This design was run with a modified .lib file in place of the original IHP SG13G2 PDK's. Gate delays, capacitances and power were changed (see the excerpt below), so these are not the results of the original IHP SG13G2. The PDK's .lef, .gds and wire RC files are unchanged.

## config.mk

```make
export PLATFORM = ihp-sg13g2
export DESIGN_NAME = cache_ri
export DESIGN_NICKNAME = d
export VERILOG_FILES = /design/src/rtl/cache_ri.sv
export SDC_FILE = /design/constraint.sdc
export NUM_CORES = 1
export LEC_CHECK = 0
export ABC_AREA = 1
export BUFFER_PORTS_ARGS = -buffer_cell sg13g2_buf_1
export CAP_MARGIN = 20
export CORE_MARGIN = 20
export CORE_UTILIZATION = 47
export DETAILED_ROUTE_END_ITERATION = 16
export LIB_FILES = /design/modified/sg13g2_stdcell_typ_1p20V_25C.lib
export PLACE_DENSITY = 0.95
export SLEW_MARGIN = 0
export SYNTH_ARGS = -nofsm -noshare
export SYNTH_HDL_FRONTEND = slang
export SYNTH_SLANG_ARGS = --single-unit
export TNS_END_PERCENT = 30
```

## constraint.sdc

```tcl
create_clock -name clk -period 1.35 [get_ports clk]
set_input_delay 0.135 -clock clk [delete_from_list [all_inputs] [get_ports clk]]
set_output_delay 0.135 -clock clk [all_outputs]
set_load 0.01 [all_outputs]
```

## src/rtl/cache_ri.sv

```systemverilog
// Refill / uncached-IO responder behind the cache front end: single-word IO on m0,
// 16-word line refill into the 4-way data/tag/dre RAMs with dirty-victim write-back.
module cache_ri #(
   parameter int unsigned SIZE = 8192,
   localparam int unsigned DW   = $clog2(SIZE / 16),
   localparam int unsigned TW   = DW - 4,
   localparam int unsigned RW   = $clog2(SIZE / 32),
   localparam int unsigned TAGW = 32 - (DW + 2)
) (
   input  logic          clk,
   input  logic          rest,
   input  logic [3:0]    ri_cmd,
   input  logic          ri_cmd_valid,
   output logic          ri_cmd_ready,
   output logic [31:0]   ri_rsp_data,
   input  logic [31:0]   ri_address,
   input  logic [3:0]    ri_byteEnable,
   input  logic          ri_write,
   input  logic [31:0]   ri_writeData,
   output logic [31:0]   m0_address,
   output logic [3:0]    m0_byteEnable,
   output logic          m0_read,
   output logic          m0_write,
   output logic [31:0]   m0_writeData,
   input  logic [31:0]   m0_readData,
   input  logic          m0_waitRequest,
   input  logic          m0_readDataValid,
   output logic [DW-1:0] data_ri_readAddress,
   output logic [1:0]    data_ri_rwChannel,
   input  logic [31:0]   data_ri_readData,
   output logic [DW-1:0] data_ri_writeAddress,
   output logic [3:0]    data_ri_writeByteEnable,
   output logic          data_ri_writeEnable,
   output logic [31:0]   data_ri_writeData,
   output logic [TW-1:0] tag_ri_readAddress,
   output logic [1:0]    tag_ri_readChannel,
   input  logic [31:0]   tag_ri_readData,
   output logic [TW-1:0] tag_ri_writeAddress,
   output logic [1:0]    tag_ri_writeChannel,
   output logic          tag_ri_writeEnable,
   output logic [31:0]   tag_ri_writeData,
   input  logic          tag_ri_isHaveFreeBlock,
   input  logic [1:0]    tag_ri_freeBlockNum,
   output logic [RW-1:0] dre_ri_writeAddress,
   output logic [1:0]    dre_ri_writeChannel,
   output logic          dre_ri_writeEnable,
   output logic [7:0]    dre_ri_writeData
);

   typedef enum logic [3:0] {
      StIdle, StIoReq, StIoWait, StTagRd, StTagChk, StWbRd, StWbWr,
      StRfReq, StRfWait, StTagWr, StDone
   } state_e;

   state_e            r_state, w_next;
   logic              r_after_done;
   logic [1:0]        r_rr;
   logic [1:0]        r_way;
   logic [3:0]        r_wc;
   logic [TAGW-1:0]   r_vtag;
   logic [31:0]       r_rsp_data;

   logic [TW-1:0]     w_index;
   logic [1:0]        w_victim;
   logic              w_unused;

   assign w_index     = ri_address[DW+1:6];
   assign w_victim    = tag_ri_isHaveFreeBlock ? tag_ri_freeBlockNum : r_rr;
   assign ri_rsp_data = r_rsp_data;
   assign w_unused    = ^{tag_ri_readData[29:TAGW], ri_address[1:0]};

   always_ff @(posedge clk) begin
      if (rest) r_state <= StIdle;
      else      r_state <= w_next;
   end

   always_ff @(posedge clk) begin
      if (rest) begin
         r_after_done <= 1'b0;
         r_rr         <= 2'd0;
         r_way        <= 2'd0;
         r_wc         <= 4'd0;
         r_vtag       <= '0;
         r_rsp_data   <= 32'd0;
      end else begin
         // valid is still high in the cycle after ready; ignore it there
         r_after_done <= (r_state == StDone);
         case (r_state)
            StIdle:   r_wc <= 4'd0;
            StIoWait: if (m0_readDataValid) r_rsp_data <= m0_readData;
            StTagRd: begin
               r_way <= w_victim;
               if (!tag_ri_isHaveFreeBlock) r_rr <= r_rr + 2'd1;
            end
            StTagChk: r_vtag <= tag_ri_readData[TAGW-1:0];
            StWbWr:   if (!m0_waitRequest) r_wc <= (r_wc == 4'd15) ? 4'd0 : r_wc + 4'd1;
            StRfWait: if (m0_readDataValid) r_wc <= (r_wc == 4'd15) ? 4'd0 : r_wc + 4'd1;
            default: ;
         endcase
      end
   end

   always_comb begin
      w_next = r_state;
      unique case (r_state)
         StIdle: begin
            if (ri_cmd_valid && !r_after_done) begin
               case (ri_cmd)
                  4'd1:    w_next = StIoReq;
                  4'd2:    w_next = StTagRd;
                  4'd3:    w_next = StDone;
                  default: w_next = StIdle;
               endcase
            end
         end
         StIoReq:  if (!m0_waitRequest) w_next = ri_write ? StDone : StIoWait;
         StIoWait: if (m0_readDataValid) w_next = StDone;
         StTagRd:  w_next = StTagChk;
         StTagChk: w_next = (tag_ri_readData[31] && tag_ri_readData[30]) ? StWbRd : StRfReq;
         StWbRd:   w_next = StWbWr;
         StWbWr:   if (!m0_waitRequest) w_next = (r_wc == 4'd15) ? StRfReq : StWbRd;
         StRfReq:  if (!m0_waitRequest) w_next = StRfWait;
         StRfWait: if (m0_readDataValid) w_next = (r_wc == 4'd15) ? StTagWr : StRfReq;
         StTagWr:  w_next = StDone;
         StDone:   w_next = StIdle;
         default:  w_next = StIdle;
      endcase
   end

   always_comb begin
      ri_cmd_ready            = 1'b0;
      m0_address              = 32'd0;
      m0_byteEnable           = 4'd0;
      m0_read                 = 1'b0;
      m0_write                = 1'b0;
      m0_writeData            = 32'd0;
      data_ri_readAddress     = '0;
      data_ri_rwChannel       = 2'd0;
      data_ri_writeAddress    = '0;
      data_ri_writeByteEnable = 4'd0;
      data_ri_writeEnable     = 1'b0;
      data_ri_writeData       = 32'd0;
      tag_ri_readAddress      = '0;
      tag_ri_readChannel      = 2'd0;
      tag_ri_writeAddress     = '0;
      tag_ri_writeChannel     = 2'd0;
      tag_ri_writeEnable      = 1'b0;
      tag_ri_writeData        = 32'd0;
      dre_ri_writeAddress     = '0;
      dre_ri_writeChannel     = 2'd0;
      dre_ri_writeEnable      = 1'b0;
      dre_ri_writeData        = 8'd0;
      unique case (r_state)
         StIoReq: begin
            m0_address    = {ri_address[31:2], 2'b00};
            m0_byteEnable = ri_byteEnable;
            m0_write      = ri_write;
            m0_read       = !ri_write;
            m0_writeData  = ri_writeData;
         end
         StTagRd: begin
            tag_ri_readAddress = w_index;
            tag_ri_readChannel = w_victim;
         end
         StTagChk: begin
            tag_ri_readAddress = w_index;
            tag_ri_readChannel = r_way;
         end
         StWbRd: begin
            data_ri_readAddress = {w_index, r_wc};
            data_ri_rwChannel   = r_way;
         end
         StWbWr: begin
            // read address held so the RAM keeps presenting the same word under stall
            data_ri_readAddress = {w_index, r_wc};
            data_ri_rwChannel   = r_way;
            m0_write            = 1'b1;
            m0_address          = {r_vtag, w_index, r_wc, 2'b00};
            m0_byteEnable       = 4'hF;
            m0_writeData        = data_ri_readData;
         end
         StRfReq: begin
            data_ri_rwChannel = r_way;
            m0_read           = 1'b1;
            m0_address        = {ri_address[31:6], r_wc, 2'b00};
            m0_byteEnable     = 4'hF;
         end
         StRfWait: begin
            data_ri_rwChannel = r_way;
            if (m0_readDataValid) begin
               data_ri_writeAddress    = {w_index, r_wc};
               data_ri_writeByteEnable = 4'hF;
               data_ri_writeEnable     = 1'b1;
               data_ri_writeData       = m0_readData;
               if (r_wc[0]) begin
                  dre_ri_writeAddress = {w_index, r_wc[3:1]};
                  dre_ri_writeChannel = r_way;
                  dre_ri_writeEnable  = 1'b1;
                  dre_ri_writeData    = 8'hFF;
               end
            end
         end
         StTagWr: begin
            data_ri_rwChannel   = r_way;
            tag_ri_writeAddress = w_index;
            tag_ri_writeChannel = r_way;
            tag_ri_writeEnable  = 1'b1;
            tag_ri_writeData    = {1'b1, ri_write, {(30 - TAGW){1'b0}}, ri_address[31:DW+2]};
         end
         StDone:  ri_cmd_ready = 1'b1;
         default: ;
      endcase
   end

endmodule
```

## ihp-sg13g2_excerpts/config.mk

```make
# Some lines of ihp-sg13g2/config.mk
# The design's config.mk overrides what is set with ?=.
export DONT_USE_CELLS += \
sg13g2_lgcp_1 \
sg13g2_sighold \
sg13g2_slgcp_1 \
sg13g2_dfrbp_2
export CORE_MARGIN ?= 17.5
export PLACE_DENSITY ?= 0.65
export MIN_ROUTING_LAYER    ?= Metal2
export MAX_ROUTING_LAYER    ?= Metal5
```

## ihp-sg13g2_excerpts/tech.lef

```lef
# Some lines of ihp-sg13g2/lef/sg13g2_tech.lef
LAYER Metal1
  TYPE ROUTING ;
  DIRECTION HORIZONTAL ;
  PITCH 0.42 ;
  WIDTH 0.16 ;
END Metal1
LAYER Metal2
  TYPE ROUTING ;
  DIRECTION VERTICAL ;
  PITCH 0.48 ;
  WIDTH 0.20 ;
END Metal2
LAYER Metal3
  TYPE ROUTING ;
  DIRECTION HORIZONTAL ;
  PITCH 0.42 ;
  WIDTH 0.20 ;
END Metal3
LAYER Metal4
  TYPE ROUTING ;
  DIRECTION VERTICAL ;
  PITCH 0.48 ;
  WIDTH 0.20 ;
END Metal4
LAYER Metal5
  TYPE ROUTING ;
  DIRECTION HORIZONTAL ;
  PITCH 0.42 ;
  WIDTH 0.20 ;
END Metal5
# Some lines of ihp-sg13g2/lef/sg13g2_stdcell.lef
SITE CoreSite
  CLASS CORE ;
  SIZE 0.48 BY 3.78 ;
END CoreSite
```

## ihp-sg13g2_excerpts/setRC.tcl

```tcl
# Some lines of ihp-sg13g2/setRC.tcl
# kohm/um and pF/um, for estimates until the routed wires are extracted.
set_layer_rc -layer Metal2 -resistance 2.53519E-03 -capacitance 1.69121E-04
set_layer_rc -layer Metal3 -resistance 1.54329E-03 -capacitance 1.82832E-04
set_layer_rc -layer Metal4 -resistance 6.31424E-04 -capacitance 1.66454E-04
set_layer_rc -layer Metal5 -resistance 6.84051E-04 -capacitance 8.57431E-05
set_wire_rc -signal -resistance 2.07259E-03 -capacitance 1.73072E-04
set_wire_rc -clock -resistance 2.48603E-03 -capacitance 1.44812E-04
```

## ihp-sg13g2_excerpts/modified/cells.lib

```liberty
/* Modified .lib (not the original IHP SG13G2 values) */
/* An excerpt, not the whole library; the values are the modified ones that the flow read. It holds,
   for a selection of cell families, the type with the most total area after synthesis (run 1). Some
   cells of the worst setup path after synthesis (run 1) are included. Some of that path's arcs have
   their delay table, with only the index points near the path's slews and loads. Further tables are
   examples, with their first few index points only. Other cells, attributes and tables are omitted.
   */
/* /design/modified/sg13g2_stdcell_typ_1p20V_25C.lib (modified) */
library (sg13g2_stdcell_typ_1p20V_25C) {
  delay_model : table_lookup;
  capacitive_load_unit (1,pf);
  leakage_power_unit : "1pW";
  time_unit : "1ns";
  voltage_unit : "1V";
  nom_voltage : 1.2;
  power_lut_template (POWER_7x7ds1) {
    variable_1 : input_transition_time;
    variable_2 : total_output_net_capacitance;
  }
  lu_table_template (TIMING_DELAY_7x7ds1) {
    variable_1 : input_net_transition;
    variable_2 : total_output_net_capacitance;
  }
  power_lut_template (passive_POWER_7x1ds1) {
    variable_1 : input_transition_time;
  }
  cell (sg13g2_a21oi_1) {
    area : 9.072;
    cell_leakage_power : 60.6728;
    pin (Y) {
      direction : "output";
      function : "!((A1*A2)+B1)";
      timing () {
        related_pin : "A1";
        timing_sense : negative_unate;
        timing_type : combinational;
        cell_rise (TIMING_DELAY_7x7ds1) {
          index_1 ("0.0186, 0.0966");
          index_2 ("0.001, 0.0234");
          values ( \
            "0.0361209, 0.137601", \
            "0.0559388, 0.162595" \
          );
        }
      }
    }
    pin (A1) {
      direction : "input";
      capacitance : 0.0030742;
      rise_capacitance : 0.00304564;
      fall_capacitance : 0.00310276;
    }
    pin (A2) {
      direction : "input";
      capacitance : 0.00311048;
      rise_capacitance : 0.00315774;
      fall_capacitance : 0.00306322;
    }
    pin (B1) {
      direction : "input";
      capacitance : 0.00293586;
      rise_capacitance : 0.00300778;
      fall_capacitance : 0.00286395;
    }
  }
  cell (sg13g2_and2_1) {
    area : 9.072;
    cell_leakage_power : 64.6767;
    pin (X) {
      direction : "output";
      function : "(A*B)";
      timing () {
        related_pin : "A";
        timing_sense : positive_unate;
        timing_type : combinational;
        cell_rise (TIMING_DELAY_7x7ds1) {
          index_1 ("0.0186, 0.0966, 0.174");
          index_2 ("0.001, 0.0234");
          values ( \
            "0.0430934, 0.0878033", \
            "0.0640167, 0.109359", \
            "0.0777472, 0.123627" \
          );
        }
      }
    }
    pin (A) {
      direction : "input";
      capacitance : 0.00254256;
      rise_capacitance : 0.00254437;
      fall_capacitance : 0.00254074;
    }
    pin (B) {
      direction : "input";
      capacitance : 0.00253612;
      rise_capacitance : 0.0025895;
      fall_capacitance : 0.00248274;
    }
  }
  cell (sg13g2_buf_1) {
    area : 7.2576;
    cell_leakage_power : 79.4282;
    pin (X) {
      direction : "output";
      function : "A";
      timing () {
        related_pin : "A";
        timing_sense : positive_unate;
        timing_type : combinational;
        cell_rise (TIMING_DELAY_7x7ds1) {
          index_1 ("0.0186, 0.0966, 0.174");
          index_2 ("0.001, 0.0234");
          values ( \
            "0.0407547, 0.0945583", \
            "0.0680389, 0.122367", \
            "0.0851062, 0.140039" \
          );
        }
      }
    }
    pin (A) {
      direction : "input";
      capacitance : 0.00255763;
      rise_capacitance : 0.00259078;
      fall_capacitance : 0.00252448;
    }
  }
  cell (sg13g2_dfrbpq_1) {
    area : 48.9888;
    cell_leakage_power : 408.413;
    pin (Q) {
      direction : "output";
      function : "IQ";
      timing () {
        related_pin : "CLK";
        timing_sense : non_unate;
        timing_type : rising_edge;
        cell_rise (TIMING_DELAY_7x7ds1) {
          index_1 ("0.0186, 0.0966");
          index_2 ("0.0234, 0.039");
          values ( \
            "0.117425, 0.140382", \
            "0.137642, 0.160661" \
          );
        }
      }
    }
    pin (CLK) {
      direction : "input";
      capacitance : 0.00293586;
      rise_capacitance : 0.00314751;
      fall_capacitance : 0.00268893;
      internal_power () {
        rise_power (passive_POWER_7x1ds1) {
          index_1 ("0.0186, 0.0966");
          values ( \
            "0.012041, 0.0116199" \
          );
        }
      }
    }
    pin (D) {
      direction : "input";
      capacitance : 0.0015048;
      rise_capacitance : 0.0014941;
      fall_capacitance : 0.0015155;
    }
    pin (RESET_B) {
      direction : "input";
      capacitance : 0.00539186;
      rise_capacitance : 0.00540239;
      fall_capacitance : 0.00538308;
    }
    ff (IQ,IQN) {
      clear : "RESET_B'";
      clocked_on : "CLK";
      next_state : "D";
    }
  }
  cell (sg13g2_inv_1) {
    area : 5.4432;
    cell_leakage_power : 30.8716;
    pin (Y) {
      direction : "output";
      function : "!(A)";
    }
    pin (A) {
      direction : "input";
      capacitance : 0.00335492;
      rise_capacitance : 0.00341546;
      fall_capacitance : 0.00329438;
    }
  }
  cell (sg13g2_inv_2) {
    area : 7.2576;
    pin (Y) {
      direction : "output";
      function : "!(A)";
      timing () {
        related_pin : "A";
        timing_sense : negative_unate;
        timing_type : combinational;
        cell_fall (TIMING_DELAY_7x7ds1) {
          index_1 ("0.0186, 0.0966, 0.174, 0.3294");
          index_2 ("0.001, 0.0468");
          values ( \
            "0.0133232, 0.0551835", \
            "0.0263479, 0.0902817", \
            "0.0330809, 0.116416", \
            "0.0415283, 0.155445" \
          );
        }
      }
    }
    pin (A) {
      direction : "input";
      capacitance : 0.00663961;
      rise_capacitance : 0.00675839;
      fall_capacitance : 0.00652082;
    }
  }
  cell (sg13g2_nand2_1) {
    area : 7.2576;
    cell_leakage_power : 38.9979;
    pin (Y) {
      direction : "output";
      function : "!(A*B)";
    }
    pin (A) {
      direction : "input";
      capacitance : 0.00242418;
      rise_capacitance : 0.00245922;
      fall_capacitance : 0.00238914;
    }
    pin (B) {
      direction : "input";
      capacitance : 0.00250162;
      rise_capacitance : 0.00260067;
      fall_capacitance : 0.00240257;
    }
  }
  cell (sg13g2_nand2_2) {
    area : 10.8864;
    pin (Y) {
      direction : "output";
      function : "!(A*B)";
      timing () {
        related_pin : "A";
        timing_sense : negative_unate;
        timing_type : combinational;
        cell_fall (TIMING_DELAY_7x7ds1) {
          index_1 ("0.0186, 0.0966");
          index_2 ("0.001, 0.0468, 0.078");
          values ( \
            "0.0235951, 0.109214, 0.165737", \
            "0.0413646, 0.144402, 0.201612" \
          );
        }
      }
    }
    pin (A) {
      direction : "input";
      capacitance : 0.00469696;
      rise_capacitance : 0.00477474;
      fall_capacitance : 0.00461919;
    }
    pin (B) {
      direction : "input";
      capacitance : 0.00479903;
      rise_capacitance : 0.00499994;
      fall_capacitance : 0.00459812;
    }
  }
  cell (sg13g2_nor2_1) {
    area : 7.2576;
    cell_leakage_power : 65.5096;
    pin (Y) {
      direction : "output";
      function : "!(A+B)";
      timing () {
        related_pin : "B";
        timing_sense : negative_unate;
        timing_type : combinational;
        cell_rise (TIMING_DELAY_7x7ds1) {
          index_1 ("0.0186, 0.0966");
          index_2 ("0.001, 0.0234");
          values ( \
            "0.0216207, 0.102409", \
            "0.0355742, 0.123945" \
          );
        }
      }
      internal_power () {
        related_pin : "B";
        rise_power (POWER_7x7ds1) {
          index_1 ("0.0186, 0.0966, 0.174");
          index_2 ("0.001, 0.0234, 0.039");
          values ( \
            "0.00272673, 0.00323673, 0.0032398", \
            "0.0026249, 0.00292754, 0.0029709", \
            "0.002813, 0.00290054, 0.00292378" \
          );
        }
      }
    }
    pin (A) {
      direction : "input";
      capacitance : 0.003588;
      rise_capacitance : 0.00355437;
      fall_capacitance : 0.00362163;
    }
    pin (B) {
      direction : "input";
      capacitance : 0.00344449;
      rise_capacitance : 0.00353147;
      fall_capacitance : 0.0033575;
    }
  }
  cell (sg13g2_o21ai_1) {
    area : 9.072;
    cell_leakage_power : 54.4552;
    pin (Y) {
      direction : "output";
      function : "!((A1+A2)*B1)";
      timing () {
        related_pin : "A1";
        timing_sense : negative_unate;
        timing_type : combinational;
        cell_rise (TIMING_DELAY_7x7ds1) {
          index_1 ("0.0186, 0.0966");
          index_2 ("0.001, 0.0234, 0.039");
          values ( \
            "0.0461206, 0.154303, 0.228379", \
            "0.0657903, 0.176662, 0.250934" \
          );
        }
      }
      internal_power () {
        related_pin : "B1";
        rise_power (POWER_7x7ds1) {
          index_1 ("0.0186, 0.0966, 0.174");
          index_2 ("0.001, 0.0234");
          values ( \
            "0.00188149, 0.00245205", \
            "0.0017111, 0.00218983", \
            "0.00187584, 0.00202912" \
          );
        }
      }
    }
    pin (A1) {
      direction : "input";
      capacitance : 0.00273096;
      rise_capacitance : 0.00280599;
      fall_capacitance : 0.00265593;
    }
    pin (A2) {
      direction : "input";
      capacitance : 0.00270589;
      rise_capacitance : 0.00285731;
      fall_capacitance : 0.00255446;
    }
    pin (B1) {
      direction : "input";
      capacitance : 0.0025998;
      rise_capacitance : 0.00267269;
      fall_capacitance : 0.00252691;
    }
  }
  cell (sg13g2_tiehi) {
    area : 7.2576;
    cell_leakage_power : 48.1949;
    pin (L_HI) {
      direction : "output";
      function : "1";
    }
  }
  cell (sg13g2_xnor2_1) {
    area : 14.5152;
    cell_leakage_power : 103.227;
    pin (Y) {
      direction : "output";
      function : "!(A^B)";
      timing () {
        related_pin : "A";
        timing_sense : non_unate;
        timing_type : combinational;
        cell_rise (TIMING_DELAY_7x7ds1) {
          index_1 ("0.0186, 0.0966, 0.174");
          index_2 ("0.001, 0.0234, 0.039");
          values ( \
            "0.0337256, 0.115577, 0.171335", \
            "0.0508014, 0.135521, 0.191505", \
            "0.0614093, 0.152748, 0.209215" \
          );
        }
      }
    }
    pin (A) {
      direction : "input";
      capacitance : 0.00505961;
      rise_capacitance : 0.00508948;
      fall_capacitance : 0.00502974;
    }
    pin (B) {
      direction : "input";
      capacitance : 0.00457948;
      rise_capacitance : 0.00459865;
      fall_capacitance : 0.00456031;
    }
  }
}
```

# results with the modified .lib
Yosys cells after proc, flatten, opt, wreduce, memory -nomap -nowiden. Index checks and enable logic that the tools add are counted.

Memories kept: 0. Word-level logic and storage cells: 95. Output and inout port bits: 226. Register bits after elaboration: 66. Memory bits (writable): 0. Latch bits: 0. Memory bits (read-only): 0. Bits of input ports: 177.

Div/mod/pow operators: 0. Reduce and logical (&&, ||, !) cells: 14. Shifts and indexed selects: 0. Muxes and demuxes: 51. Multipliers: 0. Equal/unequal tests: 20. Add/sub/neg operators: 2. Bitwise logic cells: 1. $lt $le $gt $ge: 0.

Operators by type and width (count): $mux W32 (3); $pmux W32 S3 (1); $pmux W32 S2 (1); $mux W4 (13); $mux W8 (6); $pmux W4 S10 (1); $mux W9 (3); $pmux W4 S3 (2); $eq A4 B2 Y1 const B (4); $eq A4 B3 Y1 const B (4); $eq A4 B4 Y1 const B (4); $mux W2 (8); $ne A2 B2 Y1 const B (6); $mux W5 (2); $eq A4 B1 Y1 const B (2); $pmux W4 S2 (1); $mux W1 (7); $reduce_and A6 Y1 (1); $reduce_or A2 Y1 (3); $reduce_or A5 Y1 (1); $add A4 B1 Y4 const B (1); $logic_not A4 Y1 (1); $pmux W1 S2 (2); $pmux W2 S2 (1); other kinds (7) (10).

Logic depth before layout (Yosys ltp). Gate-level depths: netlist (run 1).

Word-level depth: 4. Gate-level depth with buffers: 12. Depth with buffers taken out: 10.

Worst setup path before layout (run 1). No wires, ideal clock.

Path type: register -> output. From: register r_state[3]. To: output port dre_ri_writeAddress[1]. Data arrival time: 0.613 ns. Path buffers: 0. Required time: 1.215 ns. Slack: 0.602 ns. Cell stages (with the launch flop): 9. Cells stage by stage: dfrbpq_1 inv_2 nor2_2 nand2_2 nor2_2 inv_2 nor2_2 inv_2 nor2_1.

Cells in the longest elaborated chain, start to end: 2.

Ends and longest elaborated chain: start, declared (RTL line 55) `state_e r_state, w_next;`; start signal, assigned (RTL line 73) `if (rest) r_state <= StIdle;`; start signal, assigned (RTL line 74) `else r_state <= w_next;`; $eq A4 B4 Y1 (RTL line 153) `unique case (r_state)`; $mux W8 (RTL line 153); end, declared (RTL line 44) `output logic [RW-1:0] dre_ri_writeAddress,`.

No other way between the ends.

Worst setup path in the final report (run 1).
From: register r_state[3]. To: output port data_ri_writeData[17].

Cells in the longest elaborated chain, start to end: 2.

Ends and longest elaborated chain: $eq A4 B4 Y1 (RTL line 153); $mux W32 (RTL line 153); end, declared (RTL line 34) `output logic [31:0] data_ri_writeData,`.

No other way between the ends.

Use of the excerpt's cells after synthesis (run 1).
Instances and area: dfrbpq_1 (count 66, total area 3233.3 um^2); o21ai_1 (count 120, total area 1088.6 um^2); nor2_1 (count 134, total area 972.5 um^2); inv_1 (count 138, total area 751.2 um^2); nand2_1 (count 74, total area 537.1 um^2); a21oi_1 (count 58, total area 526.2 um^2); buf_1 (count 33, total area 239.5 um^2); nand2_2 (count 12, total area 130.6 um^2); inv_2 (count 7, total area 50.8 um^2); xnor2_1 (count 2, total area 29.0 um^2); and2_1 (count 2, total area 18.1 um^2); tiehi (count 1, total area 7.3 um^2); other types (13) (count 78, total area 945.3 um^2); all cells (count 725, total area 8529.5 um^2).

Cell delays on the worst setup path before layout (run 1). No wires, ideal clock.

Path type: register -> output. Clock arrival at the launching flip-flop: 0.0000 ns.

Arc by arc: dfrbpq_1 (arc CLK->Q, edge in and out rise->rise, input transition 0.0000 ns, load 0.0239 pF, cell delay 0.1133 ns, output arrival 0.1133 ns); inv_2 (arc A->Y, edge in and out rise->fall, input transition 0.0557 ns, load 0.0088 pF, cell delay 0.0285 ns, output arrival 0.1418 ns); nor2_2 (arc B->Y, edge in and out fall->rise, input transition 0.0200 ns, load 0.0139 pF, cell delay 0.0433 ns, output arrival 0.1851 ns); nand2_2 (arc A->Y, edge in and out rise->fall, input transition 0.0465 ns, load 0.0212 pF, cell delay 0.0704 ns, output arrival 0.2555 ns); nor2_2 (arc B->Y, edge in and out fall->rise, input transition 0.0657 ns, load 0.0271 pF, cell delay 0.0798 ns, output arrival 0.3353 ns); inv_2 (arc A->Y, edge in and out rise->fall, input transition 0.0804 ns, load 0.0214 pF, cell delay 0.0501 ns, output arrival 0.3854 ns); nor2_2 (arc B->Y, edge in and out fall->rise, input transition 0.0374 ns, load 0.0401 pF, cell delay 0.0955 ns, output arrival 0.4809 ns); inv_2 (arc A->Y, edge in and out rise->fall, input transition 0.1104 ns, load 0.0302 pF, cell delay 0.0706 ns, output arrival 0.5515 ns); nor2_1 (arc B->Y, edge in and out fall->rise, input transition 0.0516 ns, load 0.0100 pF, cell delay 0.0613 ns, output arrival 0.6127 ns).

Data arrival time: 0.6127 ns. Required time: 1.2150 ns. Slack: 0.6023 ns.

# results with the modified .lib
==> results of run 1 <==
layout make-up:
class	instances	area, sq um	share of cell area [%]
multi-input cells	446	3756	29.13
tie cells	77	558.8	4.334
repair buffers	487	4013	31.13
inverters	146	812.9	6.305
flip-flops and latches	66	3233	25.08
clock buffers	31	518.9	4.025
cell families (layout without fill, tap and decap cells):
family                    after synthesis  in the layout  synth area share [%]
and+or+nand+nor                       261            261                 24.02
buffers and inverters                 211            664                 17.89
AOI/OAI and AO/OA                     182            182                 19.51
DFF                                    66             66                 37.91
xor gates and xnor gates                3              3                0.5105
other                                   2             77                0.1702
layer usage:
layer / global-route usage (%) / routed length, um / up-vias
Metal4: 2.094 / 2602 / 8
Metal2: 35.02 / 16100 / 2877
Metal5: 0.1147 / 114 / -
Metal3: 21.06 / 14240 / 391
Metal1: - / - / 3213
worst max-delay path: stages, from the launching register on:
cell      delay [ns]
dfrbpq_1        0.13
inv_2           0.03
nor2_2          0.05
nand2_2         0.09
nor2_2          0.11
inv_2           0.07
buf_1           0.13
buf_2           0.12
nor2_1          0.05
buf_1           0.09
cells in the mapped netlist, drive strengths merged:
| library cell | instances |
|---|---|
| inv | 146 |
| xor2 | 1 |
| nor3 | 16 |
| a21oi | 58 |
| a22oi | 1 |
| o21ai | 120 |
| tiehi | 1 |
| xnor2 | 2 |
| nand2 | 86 |
| nand2b | 1 |
| buf | 65 |
| nor2b | 11 |
| and2 | 2 |
| dfrbpq | 66 |
| a21o | 3 |
| nor2 | 145 |
| tielo | 1 |
state kept, by name, indices dropped and copies added (netlist names):
register	cells
r_vtag	21
r_way	2
ri_rsp_data	32
r_state	4
r_after_done	1
r_wc	4
r_rr	2
timing repair:
action | 4_1_cts | 5_1_grt
setup endpoints to repair | 0 | 23
hold endpoints to repair | 50 | 0
resized for setup | 0 | 6
hold buffers | 50 | 0
worst min-delay path by stage:
stage | from | to | cells after the start
after global routing | tag_ri_readData[5] | r_vtag[5] | 3
final | tag_ri_readData[5] | r_vtag[5] | 3
after CTS | tag_ri_readData[5] | r_vtag[5] | 3
after detailed placement | r_vtag[9] | r_vtag[9] | 2
after floorplan | r_vtag[10] | r_vtag[10] | 2
after global placement | r_vtag[9] | r_vtag[9] | 2
power groups by stage:
stage / clock, mW / sequential [mW] / combinational [mW]
3_3_place_gp: 0 / 3.66 / 2.26
5_1_grt: 2.04 / 3.69 / 2.75
6_report: 1.94 / 3.67 / 2.52
3_5_place_dp: 0 / 3.68 / 2.32
4_1_cts: 1.95 / 3.66 / 2.44
2_1_floorplan: 0 / 3.68 / 1.56
==> results by group, run 1 <==
Run status
  – Run status: finished with violations
  – Failing checks: fanout limit

CTS
  – Worst skew pair latency: 0.28 ns
  – Num Clock Sinks: 66
  – Setup bufs post-CTS: 0
  – CTS buffer count: 17
  – CTS tree: done
  – H-Tree Depth: 4
  – CTS root buf: buf_4
  – CTS max path bufs: 2
  – Clk pin slew, worst setup/hold paths: 0.03 ns

STA
  – Max transition margin: 90.54%
  – Setup Viol. Count Final: 0
  – Worst hold slack: 0.01301 ns
  – Worst-Margin Slew: 0.2373 ns
  – RSZ-0062 raised after global routing: yes
  – Setup ws final: 0.06989 ns
  – Fmax: 781.2 MHz
  – Skew final: 0.007314 ns
  – Fin crit period: 1.280 ns
  – Crit share post-route: 94.82%
  – TNS Setup: 0 ns
  – Max-fanout violation count: 1
  – Slew Limit Fails: 0
  – Hold Fails Final Rpt: 0

Floorplanning
  – I/O pin cnt: 403
  – Tap cells: 0
  – Die W: 174.7 um
  – # rows: 34
  – Core area: 17,270 sq um
  – Die Ht: 174.7 um
  – Initial Util: 49.38%
  – Die footprint: 30,530 sq um

Layout
  – N_diodes: 0
  – Util after Layout: 74.64%
  – Post-route insts no fill: 1,253
  – Area Overhead vs Synth: 51.16%
  – Most common cell after layout, fill and taps aside: buf_1
  – Final instance area: 12,890 sq um
  – Commonest cells after routing, fill and taps aside: 426 x buf_1, 138 x inv_1, 134 x nor2_1, 120 x o21ai_1, 74 x nand2_1
  – Nets: 1,418
  – Share of cells above drive strength 1: 6.145%
  – Fill count: 818

GRT
  – First-pass GRT wire length: 47.58 mm
  – Vias in the first global route: 6,053
  – Antenna violations before repair: 0
  – GRT Overall Usage: 14.10%
  – Largest net degree at the start of global routing: 17
  – Total gr overflow: 0

Placed design
  – GPL Wtd Cong: 0.6499
  – Pre-CTS WS: 0.3624 ns
  – # placed instances: 1,172
  – Final HPWL DP: 24.93 mm
  – Placement Cell Area: 11,550 sq um
  – Port bufs: 380

Run
  – Max-capacitance violation count: 0

Power
  – Power, Total: 8.123 mW
  – Peak supply drop: 11.24 mV
  – Seq pwr share: 45.2%
  – Leak pwr: 271.9 nW
  – Clock power frac: 23.8%
  – Switching share of power: 28.25%
  – Pwr per Cell Area: 630.0 nW/um^2
  – Pint: 5.828 mW
  – Gate power share: 31.0%
  – Psw: 2.295 mW

Setup path
  – Crit. Startpoint: r_state[3]
  – Crit start category: flip-flop
  – Crit path arrival time: 1.15 ns
  – CP required: 1.22 ns
  – Worst setup path endpoint: data_ri_writeData[17]
  – Critical path class: flip-flop to output port
  – Crit end category: output port
  – Reg2reg start: r_state[1]
  – Reg2reg path depth: 8
  – Crit-path max FO: 8
  – Worst reg2reg endpoint: ri_rsp_data[9]
  – FF-to-FF setup slack: 0.37 ns

Synthesis
  – Mapped cell area: 8529 sq um
  – Synthesized area per cell: 11.76 sq um
  – Syn Inst Count: 725
  – Flops & latches, synth: 66
  – Area contributors post-synth: dfrbpq_1 38%, o21ai_1 13%, nor2_1 11%
  – Synth top area share: 37.91%
  – Unique cell type count in the Yosys netlist: 25
  – Post-synthesis sequential area ratio: 37.91%
  – Dominant cell type by area after synthesis: dfrbpq_1
  – Ys Warns: 1

Detailed routing
  – WL/cell: 26.38 um
  – Final wirelength: 33.06 mm
  – Detail Route Antenna Nets: 0
  – DRT iter0 DRCs: 477
  – DRC errors left: 0
  – Vias after detailed routing: 6,489
  – DRT Pass-1 Iters: 4
  – Via density: 5.179

Min path
  – Hold crit path type: input port to flip-flop
(Power assumes the default switching activity.)
==> inputs of run 2 (changes only) <==
--- a/config.mk
+++ b/config.mk
@@ -11,6 +11,7 @@
 export CORE_MARGIN = 20
 export CORE_UTILIZATION = 47
 export DETAILED_ROUTE_END_ITERATION = 16
+export HOLD_SLACK_MARGIN = 0.15
 export LIB_FILES = /design/modified/sg13g2_stdcell_typ_1p20V_25C.lib
 export PLACE_DENSITY = 0.95
 export SLEW_MARGIN = 0
# results with the modified .lib
==> run 2 against run 1 <==
Against the previous run: the run still ends with fanout limit unresolved; cell count increased by 1.6%; clock power barely moved; sequential share of layout area fell by 0.63 points; combinational power increased by 4%; sequential power hardly changed; first-iteration DRC count up 13%; non-clock buffer count is 20 higher; worst hold slack improved by 0.15 ns; via count grew 2.7%; critical path depth is the same; design area increased by 2.6%; highest routed layer unchanged.
==> results by group, run 2 (synthesis gave the netlist of run 1 again) <==
Min path
  – Min-delay src: r_vtag[9] (was tag_ri_readData[5])
  – Hold crit path type: flip-flop to flip-flop (was input port to flip-flop)
  – Hold Path End: r_vtag[9] (was r_vtag[5])
  – WHS Path Cells: 2 (was 3)

Detailed routing
  – DRC errors left: 0 (unchanged)
  – DRT iter0 DRCs: 537 (was 477)
  – Metal4 wire length: 2.978 mm (was 2.602 mm)
  – WL/cell: 26.59 um (was 26.38 um)
  – Vias after detailed routing: 6,667 (was 6,489)
  – Metal2 WL: 16.48 mm (was 16.10 mm)
  – Final wirelength: 33.84 mm (was 33.06 mm)
  – Metal3 wire len: 14.29 mm (was 14.24 mm)
  – Via density: 5.237 (was 5.179)
  – Detail Route Antenna Nets: 0 (unchanged)
  – DRT Pass-1 Iters: 5 (was 4)

Setup path
  – Crit path arrival time: 1.13 ns (was 1.15 ns)
  – Critical path class: flip-flop to output port (unchanged)
  – CP required: 1.22 ns (about the same)
  – Worst reg2reg endpoint: r_state[2] (was ri_rsp_data[9])
  – FF-to-FF setup slack: 0.09 ns (was 0.37 ns)
  – Crit end category: output port (unchanged)
  – Crit-path max FO: 8 (unchanged)
  – Slowest CP cell: dfrbpq_1 (unchanged)
  – Reg2reg start: r_state[0] (was r_state[1])
  – Reg2reg path depth: 10 (was 8)
  – CP peak stage delay: 0.13 ns (about the same)
  – Crit start category: flip-flop (unchanged)
  – Crit-path cells: inv_2, nor2_2, nand2_2, nor2_2, inv_2, buf_2, buf_2, nor2_1, buf_1 (was inv_2, nor2_2, nand2_2, nor2_2, inv_2, buf_1, buf_2, nor2_1, buf_1)

Layout
  – Most common cell after layout, fill and taps aside: buf_1 (unchanged)
  – Util after Layout: 76.55% (was 74.64%)
  – Commonest cells after routing, fill and taps aside: 424 x buf_1, 138 x inv_1, 134 x nor2_1, 120 x o21ai_1, 74 x nand2_1 (was 426 x buf_1, 138 x inv_1, 134 x nor2_1, 120 x o21ai_1, 74 x nand2_1)
  – Max FFs per register: 32 (unchanged)
  – Final instance area: 13,220 sq um (was 12,890 sq um)
  – Area Overhead vs Synth: 55.03% (was 51.16%)
  – Share of cells above drive strength 1: 6.206% (was 6.145%)
  – N_diodes: 0 (unchanged)
  – Nets: 1,438 (was 1,418)

STA
  – Max transition margin: 91.36% (was 90.54%)
  – Setup Viol. Count Final: 0 (unchanged)
  – Max-fanout violation count: 1 (unchanged)
  – TNS Setup: 0 ns (unchanged)
  – Worst-Margin Slew: 0.2166 ns (was 0.2373 ns)
  – Slew Limit Fails: 0 (unchanged)
  – Hold Fails Final Rpt: 0 (unchanged)
  – Fmax: 792.5 MHz (was 781.2 MHz)
  – Crit share post-route: 93.47% (was 94.82%)
  – RSZ-0062 raised after global routing: no (was yes)
  – Setup ws final: 0.08811 ns (was 0.06989 ns)
  – Skew final: 0.006301 ns (was 0.007314 ns)
  – Fin crit period: 1.262 ns (was 1.280 ns)

Power
  – Pwr per Cell Area: 621.5 nW/um^2 (was 630.0 nW/um^2)
  – Leak pwr: 262.7 nW (was 271.9 nW)
  – Peak supply drop: 11.32 mV (was 11.24 mV)

Floorplanning
  – Die footprint: 30,530 sq um (unchanged)
  – Core area: 17,270 sq um (unchanged)
  – Die W: 174.7 um (unchanged)
  – I/O pin cnt: 403 (unchanged)
  – Initial Util: 49.38% (unchanged)
  – Tap cells: 0 (unchanged)
  – Die Ht: 174.7 um (unchanged)
  – # rows: 34 (unchanged)

CTS
  – Worst skew pair latency: 0.28 ns (about the same)
  – CTS max path bufs: 2 (unchanged)
  – CTS buffer count: 17 (unchanged)
  – Setup bufs post-CTS: 0 (unchanged)
  – CTS root buf: buf_4 (unchanged)
  – H-Tree Depth: 4 (unchanged)
  – CTS tree: done (unchanged)
  – Num Clock Sinks: 66 (unchanged)
  – Clk pin slew, worst setup/hold paths: 0.03 ns (about the same)

GRT
  – GR Util Metal2: 36.74% (was 35.02%)
  – Metal3 usage: 20.94% (was 21.06%)
  – Gr busiest metal: Metal2 (unchanged)
  – Vias in the first global route: 6,134 (was 6,053)
  – Largest net degree at the start of global routing: 17 (unchanged)
  – Total gr overflow: 0 (unchanged)
  – First-pass GRT wire length: 48.79 mm (was 47.58 mm)
  – Antenna violations before repair: 0 (unchanged)
  – Grt Metal4 use: 2.050% (was 2.094%)
  – GRT Overall Usage: 14.43% (was 14.10%)

Placed design
  – GPL Wtd Cong: 0.6499 (unchanged)
  – Final HPWL DP: 24.93 mm (unchanged)
  – Port bufs: 380 (unchanged)
  – Placement Cell Area: 11,550 sq um (unchanged)
  – Pre-CTS WS: 0.3624 ns (unchanged)

Run
  – Max-capacitance violation count: 0 (unchanged)

Run status
  – Run status: finished with violations (unchanged)
  – Failing checks: fanout limit (unchanged)
## run 2: changes by cell type in the layout (fill, tap and decap cells not counted)
cell | previous run | this run
buf_2 | 24 | 26
buf_1 | 426 | 424
dlygate4sd3_1 | 50 | 70
## run 2: layout make-up
type / count / area, sq um
inverters: 146 / 812.9
multi-input cells: 446 / 3756
repair buffers: 507 / 4344
flip-flops and latches: 66 / 3233
fillers: 781 / 4050
tie cells: 77 / 558.8
clock buffers: 31 / 518.9
## run 2: per-layer routing
| metal | up-vias | share of wire, % |
|---|---|---|
| Metal1 | 3250 | - |
| Metal2 | 2989 | 49 |
| Metal3 | 420 | 42 |
| Metal4 | 8 | 8.8 |
| Metal5 | - | 0.29 |
## run 2: per-stage QoR
stage,cells,hold slack (ns),power (mW)
2_1_floorplan,800,0.1526,5.235
3_5_place_dp,1172,0.1599,5.998
6_report,1273,0.1643,8.218
3_3_place_gp,1172,0.1590,5.926
5_1_grt,1273,0.1704,8.585
4_1_cts,1273,0.1502,8.137
## run 2: timing repair
item,in CTS,in global routing
hold buffers,70,0
endpoints found under the setup margin,0,21
resized for setup,0,8
hold endpoints to repair,65,0
## run 2: where the power goes
group	switching, mW	internal [mW]	total (mW)
logic	1.51	1.11	2.62
clock network	0.623	1.30	1.93
registers	0.176	3.50	3.67
total	2.31	5.91	8.22
## run 2: worst max-delay path by stage
stage / end / slack, ns / startpoint / cells after the start
final: data_ri_writeData[16] / 0.09 / r_state[3] / 9
after global placement: data_ri_writeData[24] / 0.40 / r_state[1] / 8
after floorplan: dre_ri_writeAddress[1] / 0.60 / r_state[3] / 8
after CTS: data_ri_writeData[23] / 0.06 / r_state[3] / 9
after detailed placement: data_ri_writeData[23] / 0.36 / r_state[3] / 9
after global routing: m0_writeData[20] / 0.005 / r_state[0] / 9
## run 2: critical path, delay by kind of cell (launching register included)
kind,cells,cell delay (ns)
DFF,1,0.13
buffers and inverters,5,0.42
and+or+nand+nor,4,0.31
==> inputs of run 3 (changes only) <==
==> constraint.sdc (replaced) <==
create_clock -name clk -period 1.35 [get_ports clk]
set_input_delay 0.27 -clock clk [delete_from_list [all_inputs] [get_ports clk]]
set_output_delay 0.27 -clock clk [all_outputs]
set_load 0.01 [all_outputs]
# results with the modified .lib
==> run 3 against run 2 <==
Against the previous run: the run still ends with fanout limit unresolved; clock skew shrank 0.00070 ns; global-route usage shrank 0.45 points; design area shrank 1.3%; fmax shrank 3.0%; critical path depth shrank 2; die area is the same; first-iteration DRC count shrank 22%; critical path type unchanged; largest cell class unchanged; highest routed layer unchanged.
==> results by group, run 3 (synthesis gave the netlist of run 1 again) <==
STA
  – Setup ws final: 0.04967 ns (was 0.08811 ns)
  – Max-fanout violation count: 1 (unchanged)
  – RSZ-0062 raised after global routing: yes (was no)
  – Hold Fails Final Rpt: 0 (unchanged)
  – Fin crit period: 1.300 ns (was 1.262 ns)
  – Max transition margin: 91.50% (was 91.36%)
  – Slew Limit Fails: 0 (unchanged)
  – Fmax: 769.0 MHz (was 792.5 MHz)
  – TNS Setup: 0 ns (unchanged)
  – Crit share post-route: 96.32% (was 93.47%)
  – Skew final: 0.005603 ns (was 0.006301 ns)
  – Worst-Margin Slew: 0.2132 ns (was 0.2166 ns)
  – Setup Viol. Count Final: 0 (unchanged)

Placed design
  – Pre-CTS WS: 0.1977 ns (was 0.3624 ns)
  – GPL Wtd Cong: 0.6543 (was 0.6499)
  – Final HPWL DP: 24.83 mm (was 24.93 mm)
  – Port bufs: 380 (unchanged)
  – Placement Cell Area: 11,580 sq um (was 11,550 sq um)

Power
  – Pwr per Cell Area: 623.9 nW/um^2 (was 621.5 nW/um^2)
  – Peak supply drop: 16.75 mV (was 11.32 mV)
  – Leak pwr: 269.1 nW (was 262.7 nW)

Detailed routing
  – Vias after detailed routing: 6,506 (was 6,667)
  – Metal3 wire len: 14.08 mm (was 14.29 mm)
  – DRT Pass-1 Iters: 5 (unchanged)
  – Via density: 5.143 (was 5.237)
  – DRT iter0 DRCs: 419 (was 537)
  – Metal4 wire length: 2.659 mm (was 2.978 mm)
  – Final wirelength: 32.69 mm (was 33.84 mm)
  – Detail Route Antenna Nets: 0 (unchanged)
  – DRC errors left: 0 (unchanged)
  – WL/cell: 25.84 um (was 26.59 um)
  – Metal2 WL: 15.89 mm (was 16.48 mm)

Floorplanning
  – Die W: 174.7 um (unchanged)
  – Die Ht: 174.7 um (unchanged)
  – Die footprint: 30,530 sq um (unchanged)
  – Core area: 17,270 sq um (unchanged)
  – I/O pin cnt: 403 (unchanged)
  – Initial Util: 49.38% (unchanged)
  – # rows: 34 (unchanged)
  – Tap cells: 0 (unchanged)

Setup path
  – Slowest CP cell: dfrbpq_1 (unchanged)
  – Crit-path cells: inv_2, nor2_2, nand2_2, buf_4, buf_1, o21ai_1, buf_1 (was inv_2, nor2_2, nand2_2, nor2_2, inv_2, buf_2, buf_2, nor2_1, buf_1)
  – Crit-path max FO: 8 (unchanged)
  – Crit path arrival time: 1.03 ns (was 1.13 ns)
  – Crit start category: flip-flop (unchanged)
  – CP peak stage delay: 0.13 ns (about the same)
  – Cell repeated most along the worst path: buf_1
  – CP required: 1.08 ns (was 1.22 ns)
  – Critical path class: flip-flop to output port (unchanged)
  – Crit end category: output port (unchanged)

Layout
  – Most common cell after layout, fill and taps aside: buf_1 (unchanged)
  – Nets: 1,430 (was 1,438)
  – Util after Layout: 75.59% (was 76.55%)
  – Share of cells above drive strength 1: 6.719% (was 6.206%)
  – Final instance area: 13,060 sq um (was 13,220 sq um)
  – N_diodes: 0 (unchanged)
  – Commonest cells after routing, fill and taps aside: 428 x buf_1, 138 x inv_1, 134 x nor2_1, 120 x o21ai_1, 72 x nand2_1 (was 424 x buf_1, 138 x inv_1, 134 x nor2_1, 120 x o21ai_1, 74 x nand2_1)
  – Area Overhead vs Synth: 53.07% (was 55.03%)
  – Max FFs per register: 32 (unchanged)

Min path
  – Hold crit path type: flip-flop to flip-flop (unchanged)

GRT
  – GRT Overall Usage: 13.98% (was 14.43%)
  – Vias in the first global route: 6,138 (was 6,134)
  – First-pass GRT wire length: 47.02 mm (was 48.79 mm)
  – Antenna violations before repair: 0 (unchanged)
  – Largest net degree at the start of global routing: 17 (unchanged)
  – Total gr overflow: 0 (unchanged)

CTS
  – CTS max path bufs: 2 (unchanged)
  – Worst skew pair latency: 0.28 ns (about the same)
  – CTS root buf: buf_4 (unchanged)
  – CTS tree: done (unchanged)
  – CTS buffer count: 17 (unchanged)
  – Num Clock Sinks: 66 (unchanged)
  – H-Tree Depth: 4 (unchanged)
  – Clk pin slew, worst setup/hold paths: 0.03 ns (about the same)

Run
  – Max-capacitance violation count: 0 (unchanged)

Run status
  – Run status: finished with violations (unchanged)
  – Failing checks: fanout limit (unchanged)
==> run 3: cell types whose count changed in the layout (fill, tap and decap cells not counted), sizes merged <==
cell	delta
dlygate4sd3	-16
buf	+8
==> run 3: path summary, 6_finish.rpt <==
check | from | to | slack [ns] | depth (start not counted)
setup / recovery | r_state[2] | m0_writeData[0] | 0.05 | 7
hold / removal | r_vtag[1] | r_vtag[1] | 0.16 | 2
setup reg to reg | r_state[1] | ri_rsp_data[0] | 0.40 | 8
hold reg to reg | r_vtag[1] | r_vtag[1] | 0.16 | 2
==> run 3: area by class of cell <==
type / count / area, sq um
multi-input combinational: 446 / 3763
clock buffer: 31 / 518.9
tie: 77 / 558.8
sequential: 66 / 3233
inverter: 146 / 812.9
fill: 780 / 4217
timing repair buffer: 499 / 4169
==> run 3: through the flow <==
stage          cells  hold WS (ns)  power [mW]
2_1_floorplan    800        0.1526       5.235
3_3_place_gp    1176        0.1583       5.934
3_5_place_dp    1176        0.1606       6.005
4_1_cts         1262        0.1650       8.054
5_1_grt         1265        0.1762       8.521
6_report        1265        0.1641       8.146
==> run 3: critical path: cells and delay by family (launching register included) <==
| kind | cells | cell delay (ns) |
|---|---|---|
| AO/OA/AOI/OAI | 1 | 0.12 |
| buffers and inverters | 4 | 0.34 |
| flip-flops | 1 | 0.13 |
| AND/OR/NAND/NOR | 2 | 0.16 |
==> run 3: report_power, final <==
group / internal [mW] / total (mW) / switching, mW
sequential: 3.50 / 3.67 / 0.169
combinational: 1.07 / 2.56 / 1.50
clock: 1.30 / 1.92 / 0.615
total: 5.87 / 8.15 / 2.28
==> run 3: layer usage <==
metal   up-vias  part of all wire [%]  global-route usage (%)
Metal4        8                   8.1                   1.755
Metal1     3240                     -                       -
Metal5        -                  0.17                       0
Metal2     2906                    49                   35.12
Metal3      352                    43                   20.94
==> run 3: what timing repair did <==
item / in CTS / in global routing
resized for setup: 5 / 13
setup endpoints to repair: 21 / 70
endpoints found under the hold margin: 54 / 0
setup buffers: 1 / 3
hold buffers: 54 / 0
pin swaps: 0 / 0
